## config.mk

```make
export PLATFORM = ihp-sg13g2
export DESIGN_NAME = instr_loader_flat
export DESIGN_NICKNAME = d
export VERILOG_FILES = /design/src/rtl/instr_loader_if.sv /design/src/rtl/instr_loader.sv /design/src/flat_wrapper.sv
export SDC_FILE = /design/constraint.sdc
export NUM_CORES = 1
export LEC_CHECK = 0
export BUFFER_PORTS_ARGS = -buffer_cell sg13g2_buf_4
export CAP_MARGIN = 30
export CORE_MARGIN = 17
export CORE_UTILIZATION = 50
export DETAILED_ROUTE_END_ITERATION = 12
export PLACE_DENSITY = 0.69
export SYNTH_ARGS = -nofsm -noshare
export SYNTH_HDL_FRONTEND = slang
export SYNTH_SLANG_ARGS = --single-unit
```

## constraint.sdc

```tcl
create_clock -name clk -period 1.5 [get_ports clk]
set_clock_uncertainty 0.15 [all_clocks]
set_input_delay 0.15 -clock clk [delete_from_list [all_inputs] [get_ports clk]]
set_output_delay 0.15 -clock clk [all_outputs]
set_load 0.01 [all_outputs]
```

## src/rtl/instr_loader_if.sv

```systemverilog
// Bus bundle for instr_loader: program-load pins, fetch port and status.
//   master : testbench / host side (drives pins and fetch address)
//   slave  : instr_loader side (drives instruction word and status)
//   load_en, data_strobe, data_in : program-load pins
//   fetch_addr                    : instruction fetch byte address
//   instruction_code              : fetched 16-bit word
//   load_busy/done/error          : session state flags
//   byte_count, checksum          : session progress and XOR signature
interface instr_loader_if #(
  parameter int unsigned MEM_BYTES = 32
);
  localparam int unsigned AW = $clog2(MEM_BYTES);

  logic          load_en;
  logic          data_strobe;
  logic [3:0]    data_in;
  logic [AW-1:0] fetch_addr;
  logic [15:0]   instruction_code;
  logic          load_busy;
  logic          load_done;
  logic          load_error;
  logic [AW:0]   byte_count;
  logic [7:0]    checksum;

  modport master (
    output load_en, data_strobe, data_in, fetch_addr,
    input  instruction_code, load_busy, load_done, load_error, byte_count, checksum
  );

  modport slave (
    input  load_en, data_strobe, data_in, fetch_addr,
    output instruction_code, load_busy, load_done, load_error, byte_count, checksum
  );
endinterface

```

## src/rtl/instr_loader.sv

```systemverilog
// Nibble-serial program loader into a small byte memory with a 16-bit
// instruction fetch port.
//   clk   : rising-edge clock
//   reset : synchronous active-high reset
//   bus   : instr_loader_if.slave (pins, fetch address, word and status)
// Optional feature: define INSTR_LOADER_CHECKSUM_EN to build the running
// XOR checksum of loaded bytes; otherwise checksum reads constant 0.
module instr_loader #(
  parameter int unsigned MEM_BYTES = 32
) (
  input  logic          clk,
  input  logic          reset,
  instr_loader_if.slave bus
);
  localparam int unsigned AW = $clog2(MEM_BYTES);
  localparam int unsigned CW = AW + 1;

  typedef enum logic [1:0] {IDLE, LOAD, DONE, ERR} state_t;

  state_t        state, state_n;
  logic          sync1, sync2, sync2_d;
  logic          strobe_evt;
  logic          phase, phase_n;
  logic [3:0]    low_nib, low_nib_n;
  logic [CW-1:0] count, count_n;
  logic          wr_en;
  logic [7:0]    wr_byte;
  logic [7:0]    mem [MEM_BYTES];
  logic [15:0]   instr_q;
  logic [AW-1:0] rd_lo, rd_hi;

  // Strobe pin synchronizer plus edge detector on the second flop
  always_ff @(posedge clk) begin
    if (reset) begin
      sync1   <= 1'b0;
      sync2   <= 1'b0;
      sync2_d <= 1'b0;
    end else begin
      sync1   <= bus.data_strobe;
      sync2   <= sync1;
      sync2_d <= sync2;
    end
  end

  assign strobe_evt = sync2 & ~sync2_d;

  // State and session registers
  always_ff @(posedge clk) begin
    if (reset) begin
      state   <= IDLE;
      phase   <= 1'b0;
      low_nib <= 4'h0;
      count   <= '0;
    end else begin
      state   <= state_n;
      phase   <= phase_n;
      low_nib <= low_nib_n;
      count   <= count_n;
    end
  end

  // Next-state logic; a coincident strobe is accepted before load_en is judged
  always_comb begin
    state_n   = state;
    phase_n   = phase;
    low_nib_n = low_nib;
    count_n   = count;
    wr_en     = 1'b0;
    wr_byte   = {bus.data_in, low_nib};
    case (state)
      IDLE: begin
        if (bus.load_en) begin
          state_n = LOAD;
          phase_n = 1'b0;
          count_n = '0;
        end
      end
      LOAD: begin
        if (strobe_evt) begin
          if (!phase) begin
            low_nib_n = bus.data_in;
            phase_n   = 1'b1;
          end else begin
            wr_en   = 1'b1;
            count_n = count + CW'(1);
            phase_n = 1'b0;
            if (count == CW'(MEM_BYTES - 1)) state_n = DONE;
          end
        end
        if (!bus.load_en && state_n == LOAD) begin
          state_n = phase_n ? ERR : DONE;
          phase_n = 1'b0;
        end
      end
      DONE, ERR: begin
        if (!bus.load_en) state_n = IDLE;
      end
      default: state_n = IDLE;
    endcase
  end

  // Byte memory; cleared by reset
  always_ff @(posedge clk) begin
    if (reset) begin
      for (int i = 0; i < int'(MEM_BYTES); i++) mem[i] <= 8'h00;
    end else if (wr_en) begin
      mem[count[AW-1:0]] <= wr_byte;
    end
  end

  // Word fetch: even byte low, next byte high; forced to zero while loading
  assign rd_lo = bus.fetch_addr & ~AW'(1);
  assign rd_hi = bus.fetch_addr | AW'(1);

  always_ff @(posedge clk) begin
    if (reset) instr_q <= 16'h0000;
    else if (state == LOAD) instr_q <= 16'h0000;
    else instr_q <= {mem[rd_hi], mem[rd_lo]};
  end

`ifdef INSTR_LOADER_CHECKSUM_EN
  logic [7:0] csum;

  // Running XOR, cleared on session entry, held through DONE/ERR
  always_ff @(posedge clk) begin
    if (reset) csum <= 8'h00;
    else if (state == IDLE && bus.load_en) csum <= 8'h00;
    else if (wr_en) csum <= csum ^ wr_byte;
  end

  assign bus.checksum = csum;
`else
  assign bus.checksum = 8'h00;
`endif

  assign bus.instruction_code = instr_q;
  assign bus.load_busy        = (state == LOAD);
  assign bus.load_done        = (state == DONE);
  assign bus.load_error       = (state == ERR);
  assign bus.byte_count       = count;
endmodule
```

## src/flat_wrapper.sv

```systemverilog
// flat-port wrapper written by rule: the top's interface ports become plain ports
module instr_loader_flat 
#(
  parameter int unsigned MEM_BYTES = 32
)
  (clk, reset, bus_load_en, bus_data_strobe, bus_data_in, bus_fetch_addr, bus_instruction_code, bus_load_busy, bus_load_done, bus_load_error, bus_byte_count, bus_checksum);
  instr_loader_if #(.MEM_BYTES(MEM_BYTES)) bus_i ();
  input  logic clk;
  input  logic reset;
  input wire logic [$bits(bus_i.load_en)-1:0] bus_load_en;
  input wire logic [$bits(bus_i.data_strobe)-1:0] bus_data_strobe;
  input wire logic [$bits(bus_i.data_in)-1:0] bus_data_in;
  input wire logic [$bits(bus_i.fetch_addr)-1:0] bus_fetch_addr;
  output wire logic [$bits(bus_i.instruction_code)-1:0] bus_instruction_code;
  output wire logic [$bits(bus_i.load_busy)-1:0] bus_load_busy;
  output wire logic [$bits(bus_i.load_done)-1:0] bus_load_done;
  output wire logic [$bits(bus_i.load_error)-1:0] bus_load_error;
  output wire logic [$bits(bus_i.byte_count)-1:0] bus_byte_count;
  output wire logic [$bits(bus_i.checksum)-1:0] bus_checksum;
  assign bus_i.load_en = bus_load_en;
  assign bus_i.data_strobe = bus_data_strobe;
  assign bus_i.data_in = bus_data_in;
  assign bus_i.fetch_addr = bus_fetch_addr;
  assign bus_instruction_code = bus_i.instruction_code;
  assign bus_load_busy = bus_i.load_busy;
  assign bus_load_done = bus_i.load_done;
  assign bus_load_error = bus_i.load_error;
  assign bus_byte_count = bus_i.byte_count;
  assign bus_checksum = bus_i.checksum;
  instr_loader #(.MEM_BYTES(MEM_BYTES)) u_core (.clk(clk), .reset(reset), .bus(bus_i));
endmodule
```

Word-level counts from Yosys, hierarchy flattened
Memory sizes are Yosys's and may differ from the RTL's. A register that Yosys moved wholly into a read port is not among the register bits. Index checks and enable logic that the tools add are counted.

Reduce and logical (&&, ||, !) cells: 11. Equality and inequality tests: 9. Bitwise gates (word level): 3. Add/sub/neg operators: 1. Muxes and demuxes: 30.

Operators by type and width (count): $mux W6 (3); $mux W1 (15); $mux W2 (7); $pmux W6 S2 (1); $mux W8 (1); $reduce_or A8 Y1 (1); $add A6 B1 Y6 const B (1); $eq A6 B5 Y1 const B (1); $pmux W2 S3 (1); $mux W5 (1); $eq A2 B1 Y1 const B (2); $eq A2 B2 Y1 const B (2); $ne A2 B1 Y1 const B (2); $ne A2 B2 Y1 const B (2); $reduce_and A2 Y1 (2); $reduce_and A4 Y1 (1); $reduce_or A2 Y1 (2); $reduce_and A3 Y1 (1); $logic_not A2 Y1 (1); $not A1 Y1 (2); $pmux W1 S2 (1); $reduce_bool A2 Y1 (1); $and A1 B1 Y1 (1); $logic_and A1 B1 Y1 (1); $logic_not A1 Y1 (1).

Register bits after elaboration: 16. Word-level logic and storage cells: 62. Memories: 1. Memory bits (writable): 256.

Memories: u_core.mem (depth 32, width 8, rd ports 2, clocked after memory_dff 2, wr ports 32, RTL line instr_loader.sv:28) `logic [7:0] mem [MEM_BYTES];`.

Depth between registers and ports, before layout
Gate-level depths: netlist of run 1.

Depth in word-level cells: 9. Mapped depth: 9. Gate-level depth less buffers: 5.

Worst setup path after synthesis of run 1
Ideal clock, no wire load.

Path kind: register -> register. Start point: reg u_core.phase. End point: mem u_core.mem[16][0]. Setup slack: 130 ps. Stages on the path, launching flop included: 10. Library setup time: 122 ps. Arrival: 1098 ps. Path through: dfrbpq_1 buf_8 nand3b_1 buf_2 buf_8 or4_1 buf_2 nor2_2 buf_8 mux2_1.

RTL lines: start, declared (RTL line instr_loader.sv:23) `logic phase, phase_n;`; start signal, assigned (RTL line instr_loader.sv:56) `phase <= phase_n;`; end, declared (RTL line instr_loader.sv:28).

==> results.yml, run 1 <==
floorplanning:
  dieArea_um2: 70300
  n_tap_cell: 0
  std_cell_rows: 60
  io_pins: 46
  initial_core_util: 0.510
  dieWidth_um: 265
  die-height_um: 265
  placeable_area_um2: 52400
timing:
  totalNegativeSetupSlack_ns: 0
  finalCritPeriodShare: 0.946
  grt_setup_unrepaired: "yes"
  final_max_slew_viol_count: 0
  final-hold-violation-count: 0
  timing.hold.ws_ns: 0.108
  worstMarginPinSlew_ns: 0.320
  max_freq_mhz: 705
  relSlewSlack: 0.872
  fin_crit_ns: 1.42
  final-setup-viol-count: 0
  drv_fanout: 0
clock_network:
  cts.path.max_buffers: 3
  clock_tree.htree_level_count: 3
  tritoncts_clock_tree: "done"
  root_buffer: "sg13g2_buf_8"
  clk-insertion-delay-late_ns: 0.31
  register_clock_pin_slew_on_the_reported_worst_setup_and_hold_paths_ns: 0.03
  cts_sinks: 288
  cts_inserted_buffers: 45
finish:
  layout.core_utilization: 0.617
  regArea_um2: 14100
  final_layout_size_suffix_gt1_frac: 0.115
  fillerInstances: 2541
  finalNonFillerCells: 1641
  final_net_count: 1652
  synthToLayoutAreaGrowth_pct: 20.8
  antenna-diode-count: 0
  multi_input_comb_area_um2: 11200
global_route:
  gr-usage-metal3: 0.154
  grtUsagemetal4: 0
  antenna_found_initial: 0
  grt_remaining_overflow: 0
  grt_max_degree: 9
  first_global_vias: 10100
  gr-usage-all-layers: 0.0911
  grt.busiest_layer: "Metal2"
  grt_use_metal2: 0.216
  first_pass_grt_wire_length_um: 74100
synthesis:
  yosys.cell_types.count: 34
  seq_area_frac_synth: 0.528
  synthesis.area_um2: 26700
  synth_flop_cell: "sg13g2_dfrbpq_1"
  avgSynthCellArea_um2: 22.4
  postSynthCellCount: 1195
  synth-warning-count: 1
  synth-seq-cells: 288
power_and_ir_drop:
  clock_power_share: 0.372
  seq_power_share: 0.591
  power.total_mw: 17.6
  p_leak_nw: 1470
  netSwitchingFraction: 0.149
  worst_vdd_ir_mv: 12.6
  p_int_mw: 15.0
  power.combinational.fraction: 0.037
  total_switching_power_mw: 2.62
  p_per_area_nw_per_um2: 546
worst_setup_path:
  worst_ep_arrival_time_ns: 1.46
  critPathRequiredTime_ns: 1.54
  timing.setup.critical_path_class: "flop to flop"
  worst-path-max-fanout: 6
  endpoint_kind: "flop"
  worst_setup_path_start_kind: "flop"
placement:
  place_inst: 1573
  place.detailed.hpwl_um: 35600
  routabilityCongestion: 0.462
  io_buf_count: 36
status:
  status: "finished, final reports clean"
route:
  routed_wl_um: 48200
  initialDrtViolationCount: 290
  num_vias: 9234
  drcViolationCount: 0
  dr.pass1.iters: 4
  post_drt_wl_per_cell_um: 29.4
  antenna_left: 0
  vias_cell: 5.63
min_path:
  min-delay-path-class: "input port to flop"
run:
  maxCapViolCount: 0
metal layers:
metal   routed length, um  part of all wire
Metal2              25300              0.53
Metal3              22400              0.46
Metal4                520             0.011
Metal5                  0                 0
cell usage in the layout (no fill, tap or decap), types with 4 or more instances in the layout:
cell	instances
sg13g2_dfrbpq_1	288
sg13g2_tiehi	288
sg13g2_nor2b_1	261
sg13g2_mux2_1	261
sg13g2_buf_1	114
sg13g2_mux4_1	64
sg13g2_buf_4	56
sg13g2_nand2_1	41
sg13g2_buf_16	41
sg13g2_buf_2	41
sg13g2_buf_8	35
sg13g2_a22oi_1	31
sg13g2_nor2_1	23
sg13g2_a21oi_1	12
sg13g2_inv_1	8
sg13g2_nand2b_1	8
sg13g2_tielo	8
sg13g2_nor3_1	7
sg13g2_o21ai_1	7
sg13g2_dlygate4sd3_1	7
sg13g2_nor4_2	6
sg13g2_nand3_1	5
sg13g2_or4_1	5
sg13g2_nor2_2	5
sg13g2_and2_1	4
cell usage after synthesis (2+ instances only):
master / number / area share
sg13g2_o21ai_1: 7 / 0.0024
sg13g2_dfrbpq_1: 288 / 0.53
sg13g2_buf_2: 34 / 0.012
sg13g2_nor2_1: 24 / 0.0065
sg13g2_nand2b_1: 8 / 0.0027
sg13g2_nor2_2: 4 / 0.0016
sg13g2_mux4_1: 64 / 0.091
sg13g2_a21oi_1: 12 / 0.0041
sg13g2_buf_8: 10 / 0.0088
sg13g2_nor4_1: 3 / 0.0012
sg13g2_nand2_1: 41 / 0.011
sg13g2_nor3_1: 7 / 0.0024
sg13g2_nor2b_1: 261 / 0.089
sg13g2_nand3b_1: 2 / 0.00095
sg13g2_nand3_1: 5 / 0.0017
sg13g2_buf_4: 18 / 0.0098
sg13g2_or4_1: 5 / 0.0027
sg13g2_and4_1: 2 / 0.0011
sg13g2_nor4_2: 6 / 0.0049
sg13g2_and2_1: 4 / 0.0014
sg13g2_buf_1: 80 / 0.022
sg13g2_inv_1: 8 / 0.0016
sg13g2_a22oi_1: 31 / 0.013
sg13g2_mux2_1: 261 / 0.18
worst paths after layout:
path	cells past startpoint	from	endpoint	slack, ns
min reg2reg	1	u_core.sync1$_SDFF_PP0_	u_core.sync2$_SDFF_PP0_	0.12
max reg2reg	6	u_core.state[1]$_SDFFE_PP0P_	u_core.mem[2][6]$_SDFFCE_PN0P_	0.08
min	4	bus_fetch_addr[2]	bus_instruction_code[4]$_SDFF_PP0_	0.11
max	6	u_core.state[1]$_SDFFE_PP0P_	u_core.mem[2][6]$_SDFFCE_PN0P_	0.08
cell families after synthesis:
kind of cell    after synthesis  share of synthesized area
compound gates               51                     0.0195
xor+xnor                      1                   0.000543
buf+inv                     151                     0.0538
flops                       288                      0.528
mux                         325                      0.268
other cells                   2                   0.000543
simple gates                377                      0.129
flip-flops by register name, indices dropped and copies added (netlist names):
name                   flops
u_core.sync2               1
u_core.mem               256
u_core.sync2_d             1
u_core.phase               1
u_core.low_nib             4
u_core.bus.byte_count      6
bus_instruction_code      16
u_core.sync1               1
u_core.state               2
final cells by class:
class,count,area share
Clock buffer,49,0.0628
Multi-Input combinational cell,754,0.346
Timing Repair Buffer,245,0.0863
Sequential cell,288,0.437
Inverter,9,0.00157
Tie cell,296,0.0665
repair_timing:
item,4_1_cts,5_1_grt
hold endpoints to repair,16,0
setup endpoints to repair,8,110
gates resized for setup,0,12
hold buffers,7,0
setup buffers,1,11
pin swaps,1,12
worst max-delay path, stage by stage, from the launching register on:
cell and delay (ns):
sg13g2_dfrbpq_1 0.17, sg13g2_nand2b_2 0.15, sg13g2_buf_1 0.15, sg13g2_nor4_2 0.24, sg13g2_nand2_1 0.12, sg13g2_buf_2 0.16
sg13g2_mux2_1 0.15
per-stage QoR:
step	instance area, um^2	setup WS [ns]
floorplan	28900	0.130
global placement	30000	0.0396
detailed placement	30000	-0.0592
CTS	32100	0.0255
global route	32300	-0.0202
finish	32300	0.0809
power groups by stage:
stage / combinational [mW] / sequential (mW) / clock, mW
after floorplan: 0.459 / 10.5 / 0
after global placement: 0.619 / 10.5 / 0
after detailed placement: 0.625 / 10.5 / 0
after CTS: 0.637 / 10.4 / 6.62
after global routing: 0.708 / 10.4 / 6.90
final: 0.650 / 10.4 / 6.56
No activity file was read; power rests on OpenSTA's default activity.
==> run 2, diff against run 1 <==
--- a/config.mk
+++ b/config.mk
@@ -7,7 +7,7 @@
 export LEC_CHECK = 0
 export BUFFER_PORTS_ARGS = -buffer_cell sg13g2_buf_4
 export CAP_MARGIN = 30
-export CORE_MARGIN = 17
+export CORE_MARGIN = 25
 export CORE_UTILIZATION = 50
 export DETAILED_ROUTE_END_ITERATION = 12
 export PLACE_DENSITY = 0.69
==> run 2 against run 1 <==
Effect of this change: critical path depth stayed put; register-to-register slack worse by 0.02 ns; sequential cell count stayed put; cell count is 0.30% lower.
==> results.yml, run 2 (same netlist as run 1, synthesis figures left out) <==
status:
  status: "finished, final reports clean"
global_route:
  grt.busiest_layer: "Metal2"
  first_global_vias: 10200
  gr-usage-metal3: 0.134
  grt_use_metal2: 0.188
  grt_remaining_overflow: 0
  gr-usage-all-layers: 0.0793
  antenna_found_initial: 0
  grt_max_degree: 9
  grtUsagemetal4: 0.000426
  first_pass_grt_wire_length_um: 73600
clock_network:
  cts_inserted_buffers: 45
  root_buffer: "sg13g2_buf_8"
  clk-insertion-delay-late_ns: 0.30
  tritoncts_clock_tree: "done"
  clock_tree.htree_level_count: 3
  cts_sinks: 288
  cts.path.max_buffers: 3
  register_clock_pin_slew_on_the_reported_worst_setup_and_hold_paths_ns: 0.03
route:
  dr.pass1.iters: 4
  initialDrtViolationCount: 374
  drcViolationCount: 0
  routed_wl_um: 48100
  antenna_left: 0
  num_vias: 9289
  post_drt_wl_per_cell_um: 29.4
  vias_cell: 5.68
timing:
  drv_fanout: 0
  grt_setup_unrepaired: "yes"
  fin_crit_ns: 1.44
  worstMarginPinSlew_ns: 0.325
  final_max_slew_viol_count: 0
  timing.hold.ws_ns: 0.0393
  max_freq_mhz: 694
  final-hold-violation-count: 0
  finalCritPeriodShare: 0.961
  final-setup-viol-count: 0
  relSlewSlack: 0.870
worst_setup_path:
  worst-r2r-setup-slack_ns: 0.06
  reg2regPathDepth: 6
  crit_path_max_incr_delay_ns: 0.31
  cpMaxStageDelayCell: "sg13g2_or4_1"
  endpoint_kind: "flop"
  worst_setup_path_start_kind: "flop"
  worst-path-max-fanout: 8
  cp_cell_sequence: "nand2b_2, buf_1, or4_1, nor2_1, buf_8, mux2_1"
  worst_ep_arrival_time_ns: 1.47
  dominant_delay_contributor_by_cell_family_on_the_critical_path: "simple AND/OR/NAND/NOR gates"
  endpoint: "u_core.mem[14][5]$_SDFFCE_PN0P_"
  critPathRequiredTime_ns: 1.53
  number_of_buffers_and_inverters_on_the_critical_path: 2
  path_depth: 6
  timing.critical_path.from: "u_core.state[1]$_SDFFE_PP0P_"
  timing.setup.critical_path_class: "flop to flop"
  worstReg2RegEnd: "u_core.mem[14][5]$_SDFFCE_PN0P_"
  regToRegStartpoint: "u_core.state[1]$_SDFFE_PP0P_"
placement:
  io_buf_count: 36
  place.detailed.hpwl_um: 35600
  routabilityCongestion: 0.475
finish:
  max_flop_register: "u_core.mem"
  largest_register_ffs: 256
  layout.cells.most_common_list: "288 x sg13g2_dfrbpq_1, 288 x sg13g2_tiehi, 261 x sg13g2_nor2b_1, 261 x sg13g2_mux2_1, 120 x sg13g2_buf_1"
  final_layout_size_suffix_gt1_frac: 0.109
  synthToLayoutAreaGrowth_pct: 21.0
  antenna-diode-count: 0
  fillerInstances: 2495
  final_net_count: 1647
floorplanning:
  io_pins: 46
  initial_core_util: 0.511
  n_tap_cell: 0
  placeable_area_um2: 52300
  dieWidth_um: 281
  die-height_um: 281
  std_cell_rows: 60
  dieArea_um2: 79100
power_and_ir_drop:
  seq_power_share: 0.592
  p_per_area_nw_per_um2: 544
  power.total_mw: 17.6
  p_int_mw: 15.0
  total_switching_power_mw: 2.59
  power.combinational.fraction: 0.037
  p_leak_nw: 1470
  worst_vdd_ir_mv: 10.9
  clock_power_share: 0.371
  netSwitchingFraction: 0.147
run:
  maxCapViolCount: 0
min_path:
  min-delay-path-class: "input port to flop"
run 2: cell types whose count changed in the layout (fill, tap and decap cells not counted):
cell                  delta
sg13g2_dlygate4sd3_1     -1
sg13g2_nand2b_1          -1
sg13g2_nand2b_2          +1
sg13g2_buf_1             +6
sg13g2_buf_2            -11
sg13g2_buf_16            +3
sg13g2_buf_8             +2
sg13g2_buf_4             -4
run 2: layer usage:
layer	vias to the layer above	part of all wire	wire, um
Metal1	5005	-	-
Metal2	4200	0.52	25100
Metal3	82	0.46	22100
Metal4	2	0.017	809
Metal5	-	0.000021	1
run 2: through the flow:
stage,utilization,area (um^2),setup slack (ns),std cells,TNS (ns)
after global placement,0.576,30100,0.00344,1575,0
after global routing,0.619,32300,-0.0188,1636,-0.315
after CTS,0.618,32300,0.00940,1632,0
final,0.619,32300,0.0587,1636,0
after detailed placement,0.576,30100,-0.0476,1575,-1.56
after floorplan,-,28900,0.130,1489,0
run 2: worst min-delay path by stage:
stage	slack [ns]	cells past startpoint	to	from
floorplan	0.09	1	u_core.sync1$_SDFF_PP0_	bus_data_strobe
global placement	0.10	1	u_core.sync2$_SDFF_PP0_	u_core.sync1$_SDFF_PP0_
detailed placement	0.11	1	u_core.sync2$_SDFF_PP0_	u_core.sync1$_SDFF_PP0_
CTS	0.009	3	u_core.sync2$_SDFF_PP0_	reset
global route	0.02	3	u_core.sync2$_SDFF_PP0_	reset
finish	0.04	3	u_core.sync2$_SDFF_PP0_	reset
run 2: power by group through the flow:
| stage | Sequential, mW | Clock, mW | Combinational (mW) |
|---|---|---|---|
| final | 10.4 | 6.54 | 0.657 |
| after global routing | 10.4 | 6.86 | 0.712 |
| after CTS | 10.4 | 6.60 | 0.642 |
| after detailed placement | 10.5 | 0 | 0.632 |
| after global placement | 10.5 | 0 | 0.628 |
| after floorplan | 10.5 | 0 | 0.459 |
run 2: final cells by class:
cell class / count / area (um^2) / share of cell area
clock buffers: 49 / 2030 / 0.0627
repair buffers: 240 / 2840 / 0.0877
multi-input cells: 754 / 11200 / 0.345
inverters: 9 / 50.8 / 0.00157
tie cells: 296 / 2150 / 0.0664
flip-flops and latches: 288 / 14100 / 0.436
run 2: timing repair:
item,4_1_cts,5_1_grt
hold buffers,6,0
gates resized for setup,1,7
hold endpoints to repair,15,0
setup buffers,2,4
pin swaps,4,5
endpoints found under the setup margin,147,99
run 2: tightest hold or removal path: stages:
cell            delay (ns)
sg13g2_buf_4          0.08
sg13g2_buf_1          0.17
sg13g2_nor2b_1        0.06
==> run 3, diff against run 2 <==
--- a/config.mk
+++ b/config.mk
@@ -8,9 +8,9 @@
 export BUFFER_PORTS_ARGS = -buffer_cell sg13g2_buf_4
 export CAP_MARGIN = 30
 export CORE_MARGIN = 25
-export CORE_UTILIZATION = 50
+export CORE_UTILIZATION = 60
 export DETAILED_ROUTE_END_ITERATION = 12
-export PLACE_DENSITY = 0.69
+export PLACE_DENSITY = 0.8
 export SYNTH_ARGS = -nofsm -noshare
 export SYNTH_HDL_FRONTEND = slang
 export SYNTH_SLANG_ARGS = --single-unit
==> run 3 against run 2 <==
Effect of this change: first-iteration DRC count increased by 13%; register-to-register slack got worse by 0.02 ns; sequential cell count unchanged; largest cell class unchanged; largest power group unchanged; highest routed layer is now Metal4.
==> results.yml, run 3 (same netlist as run 1, synthesis figures left out) <==
finish:
  final_net_count: 1638
  final_common_cell: "sg13g2_tiehi"
  final_layout_size_suffix_gt1_frac: 0.112
  max_flop_register: "u_core.mem"
  synthToLayoutAreaGrowth_pct: 20.3
  layout.cells.most_common_list: "288 x sg13g2_tiehi, 287 x sg13g2_dfrbpq_1, 261 x sg13g2_nor2b_1, 261 x sg13g2_mux2_1, 117 x sg13g2_buf_1"
  antenna-diode-count: 0
  post-route-cell-area_um2: 32100
  largest_register_ffs: 256
status:
  status: "finished, final reports clean"
run:
  maxCapViolCount: 0
timing:
  final_max_slew_viol_count: 0
  final-hold-violation-count: 0
  finalCritPeriodShare: 0.973
  fin_crit_ns: 1.46
  totalNegativeSetupSlack_ns: 0
  max_freq_mhz: 685
  relSlewSlack: 0.836
  setup_ws_ns: 0.0411
  worstMarginPinSlew_ns: 0.411
  final-setup-viol-count: 0
  grt_setup_unrepaired: "yes"
  drv_fanout: 0
clock_network:
  tritoncts_clock_tree: "done"
  root_buffer: "sg13g2_buf_8"
  clk-insertion-delay-late_ns: 0.31
  cts.path.max_buffers: 3
  cts_inserted_buffers: 45
  cts_sinks: 288
  clock_tree.htree_level_count: 3
  register_clock_pin_slew_on_the_reported_worst_setup_and_hold_paths_ns: 0.03
global_route:
  gr-usage-all-layers: 0.0933
  first_global_vias: 10200
  first_pass_grt_wire_length_um: 74200
  grt_remaining_overflow: 0
  grt_max_degree: 9
  antenna_found_initial: 0
worst_setup_path:
  critPathRequiredTime_ns: 1.54
  worst_setup_path_start_kind: "flop"
  worst-path-max-fanout: 7
  reg2regPathDepth: 8
  regToRegStartpoint: "u_core.sync2$_SDFF_PP0_"
  endpoint_kind: "flop"
  worst_ep_arrival_time_ns: 1.50
  timing.critical_path.from: "u_core.sync2$_SDFF_PP0_"
  timing.setup.critical_path_class: "flop to flop"
placement:
  place.detailed.hpwl_um: 35800
  minimum_setup_slack_after_placement_ns: -0.0459
  io_buf_count: 36
  dpl_cell_area_um2: 29700
  routabilityCongestion: 0.494
floorplanning:
  die-height_um: 261
  std_cell_rows: 55
  io_pins: 46
  initial_core_util: 0.611
  dieArea_um2: 68100
  n_tap_cell: 0
  placeable_area_um2: 43700
  dieWidth_um: 261
route:
  post_drt_wl_per_cell_um: 30.0
  detail_route.wirelength.metal2_um: 26500
  top_layer: "Metal4"
  vias_cell: 5.86
  initialDrtViolationCount: 421
  dr.pass1.iters: 4
  drcViolationCount: 0
  detailroute.wirelength.metal3_um: 21500
  detailroute.wirelength.metal4_um: 735
  routed_wl_um: 48800
  antenna_left: 0
  num_vias: 9532
min_path:
  hp-start: "reset"
  holdPathStages: 3
  min-delay-path-class: "input port to flop"
power_and_ir_drop:
  p_per_area_nw_per_um2: 548
  worst_vdd_ir_mv: 7.94
  p_leak_nw: 959
run 3: power breakdown:
group          switching, mW  internal [mW]
Combinational          0.356          0.281
Sequential           0.00490           10.4
Clock                   2.27           4.30
run 3: routing by layer:
layer | vias to the layer above | GRT usage
Metal1 | 4984 | -
Metal2 | 4427 | 0.233
Metal3 | 121 | 0.148
Metal4 | 0 | 0.000441
Metal5 | - | 0
run 3: final timing paths:
check / end / slack, ns
min reg2reg: u_core.sync2$_SDFF_PP0_ / 0.12
max: u_core.mem[26][4]$_SDFFCE_PN0P_ / 0.04
max reg2reg: u_core.mem[26][4]$_SDFFCE_PN0P_ / 0.04
min: u_core.state[1]$_SDFFE_PP0P_ / 0.05
run 3: final cells by class:
class / count / area, um^2
fill: 1742 / 11600
clock buffer: 49 / 2030
tie: 296 / 2150
multi-input combinational: 754 / 11200
inverter: 9 / 50.8
sequential: 288 / 14100
timing repair buffer: 231 / 2590
run 3: stage by stage:
step            util  std cells  total power, mW  hold WS (ns)
2_1_floorplan      -       1489             11.0        0.0901
3_5_place_dp   0.680       1558             11.1         0.109
3_3_place_gp   0.680       1558             11.1         0.103
6_report       0.735       1627             17.6        0.0464
4_1_cts        0.730       1618             17.6        0.0313
5_1_grt        0.735       1627             18.0        0.0420
run 3: worst max-delay path, stage by stage (launching register included):
cell and delay (ns):
sg13g2_dfrbpq_1 0.19, sg13g2_nand3b_1 0.10, sg13g2_buf_4 0.10, sg13g2_buf_1 0.12, sg13g2_nor4_2 0.17, sg13g2_buf_2 0.14, sg13g2_nand2_1 0.09, sg13g2_buf_4 0.14
sg13g2_mux2_1 0.14
run 3: repair_timing:
item	CTS	global route
resized for setup	0	30
setup buffers	5	9
hold buffers	6	0
endpoints found under the setup margin	39	193
pin swaps	3	9
hold endpoints to repair	20	0
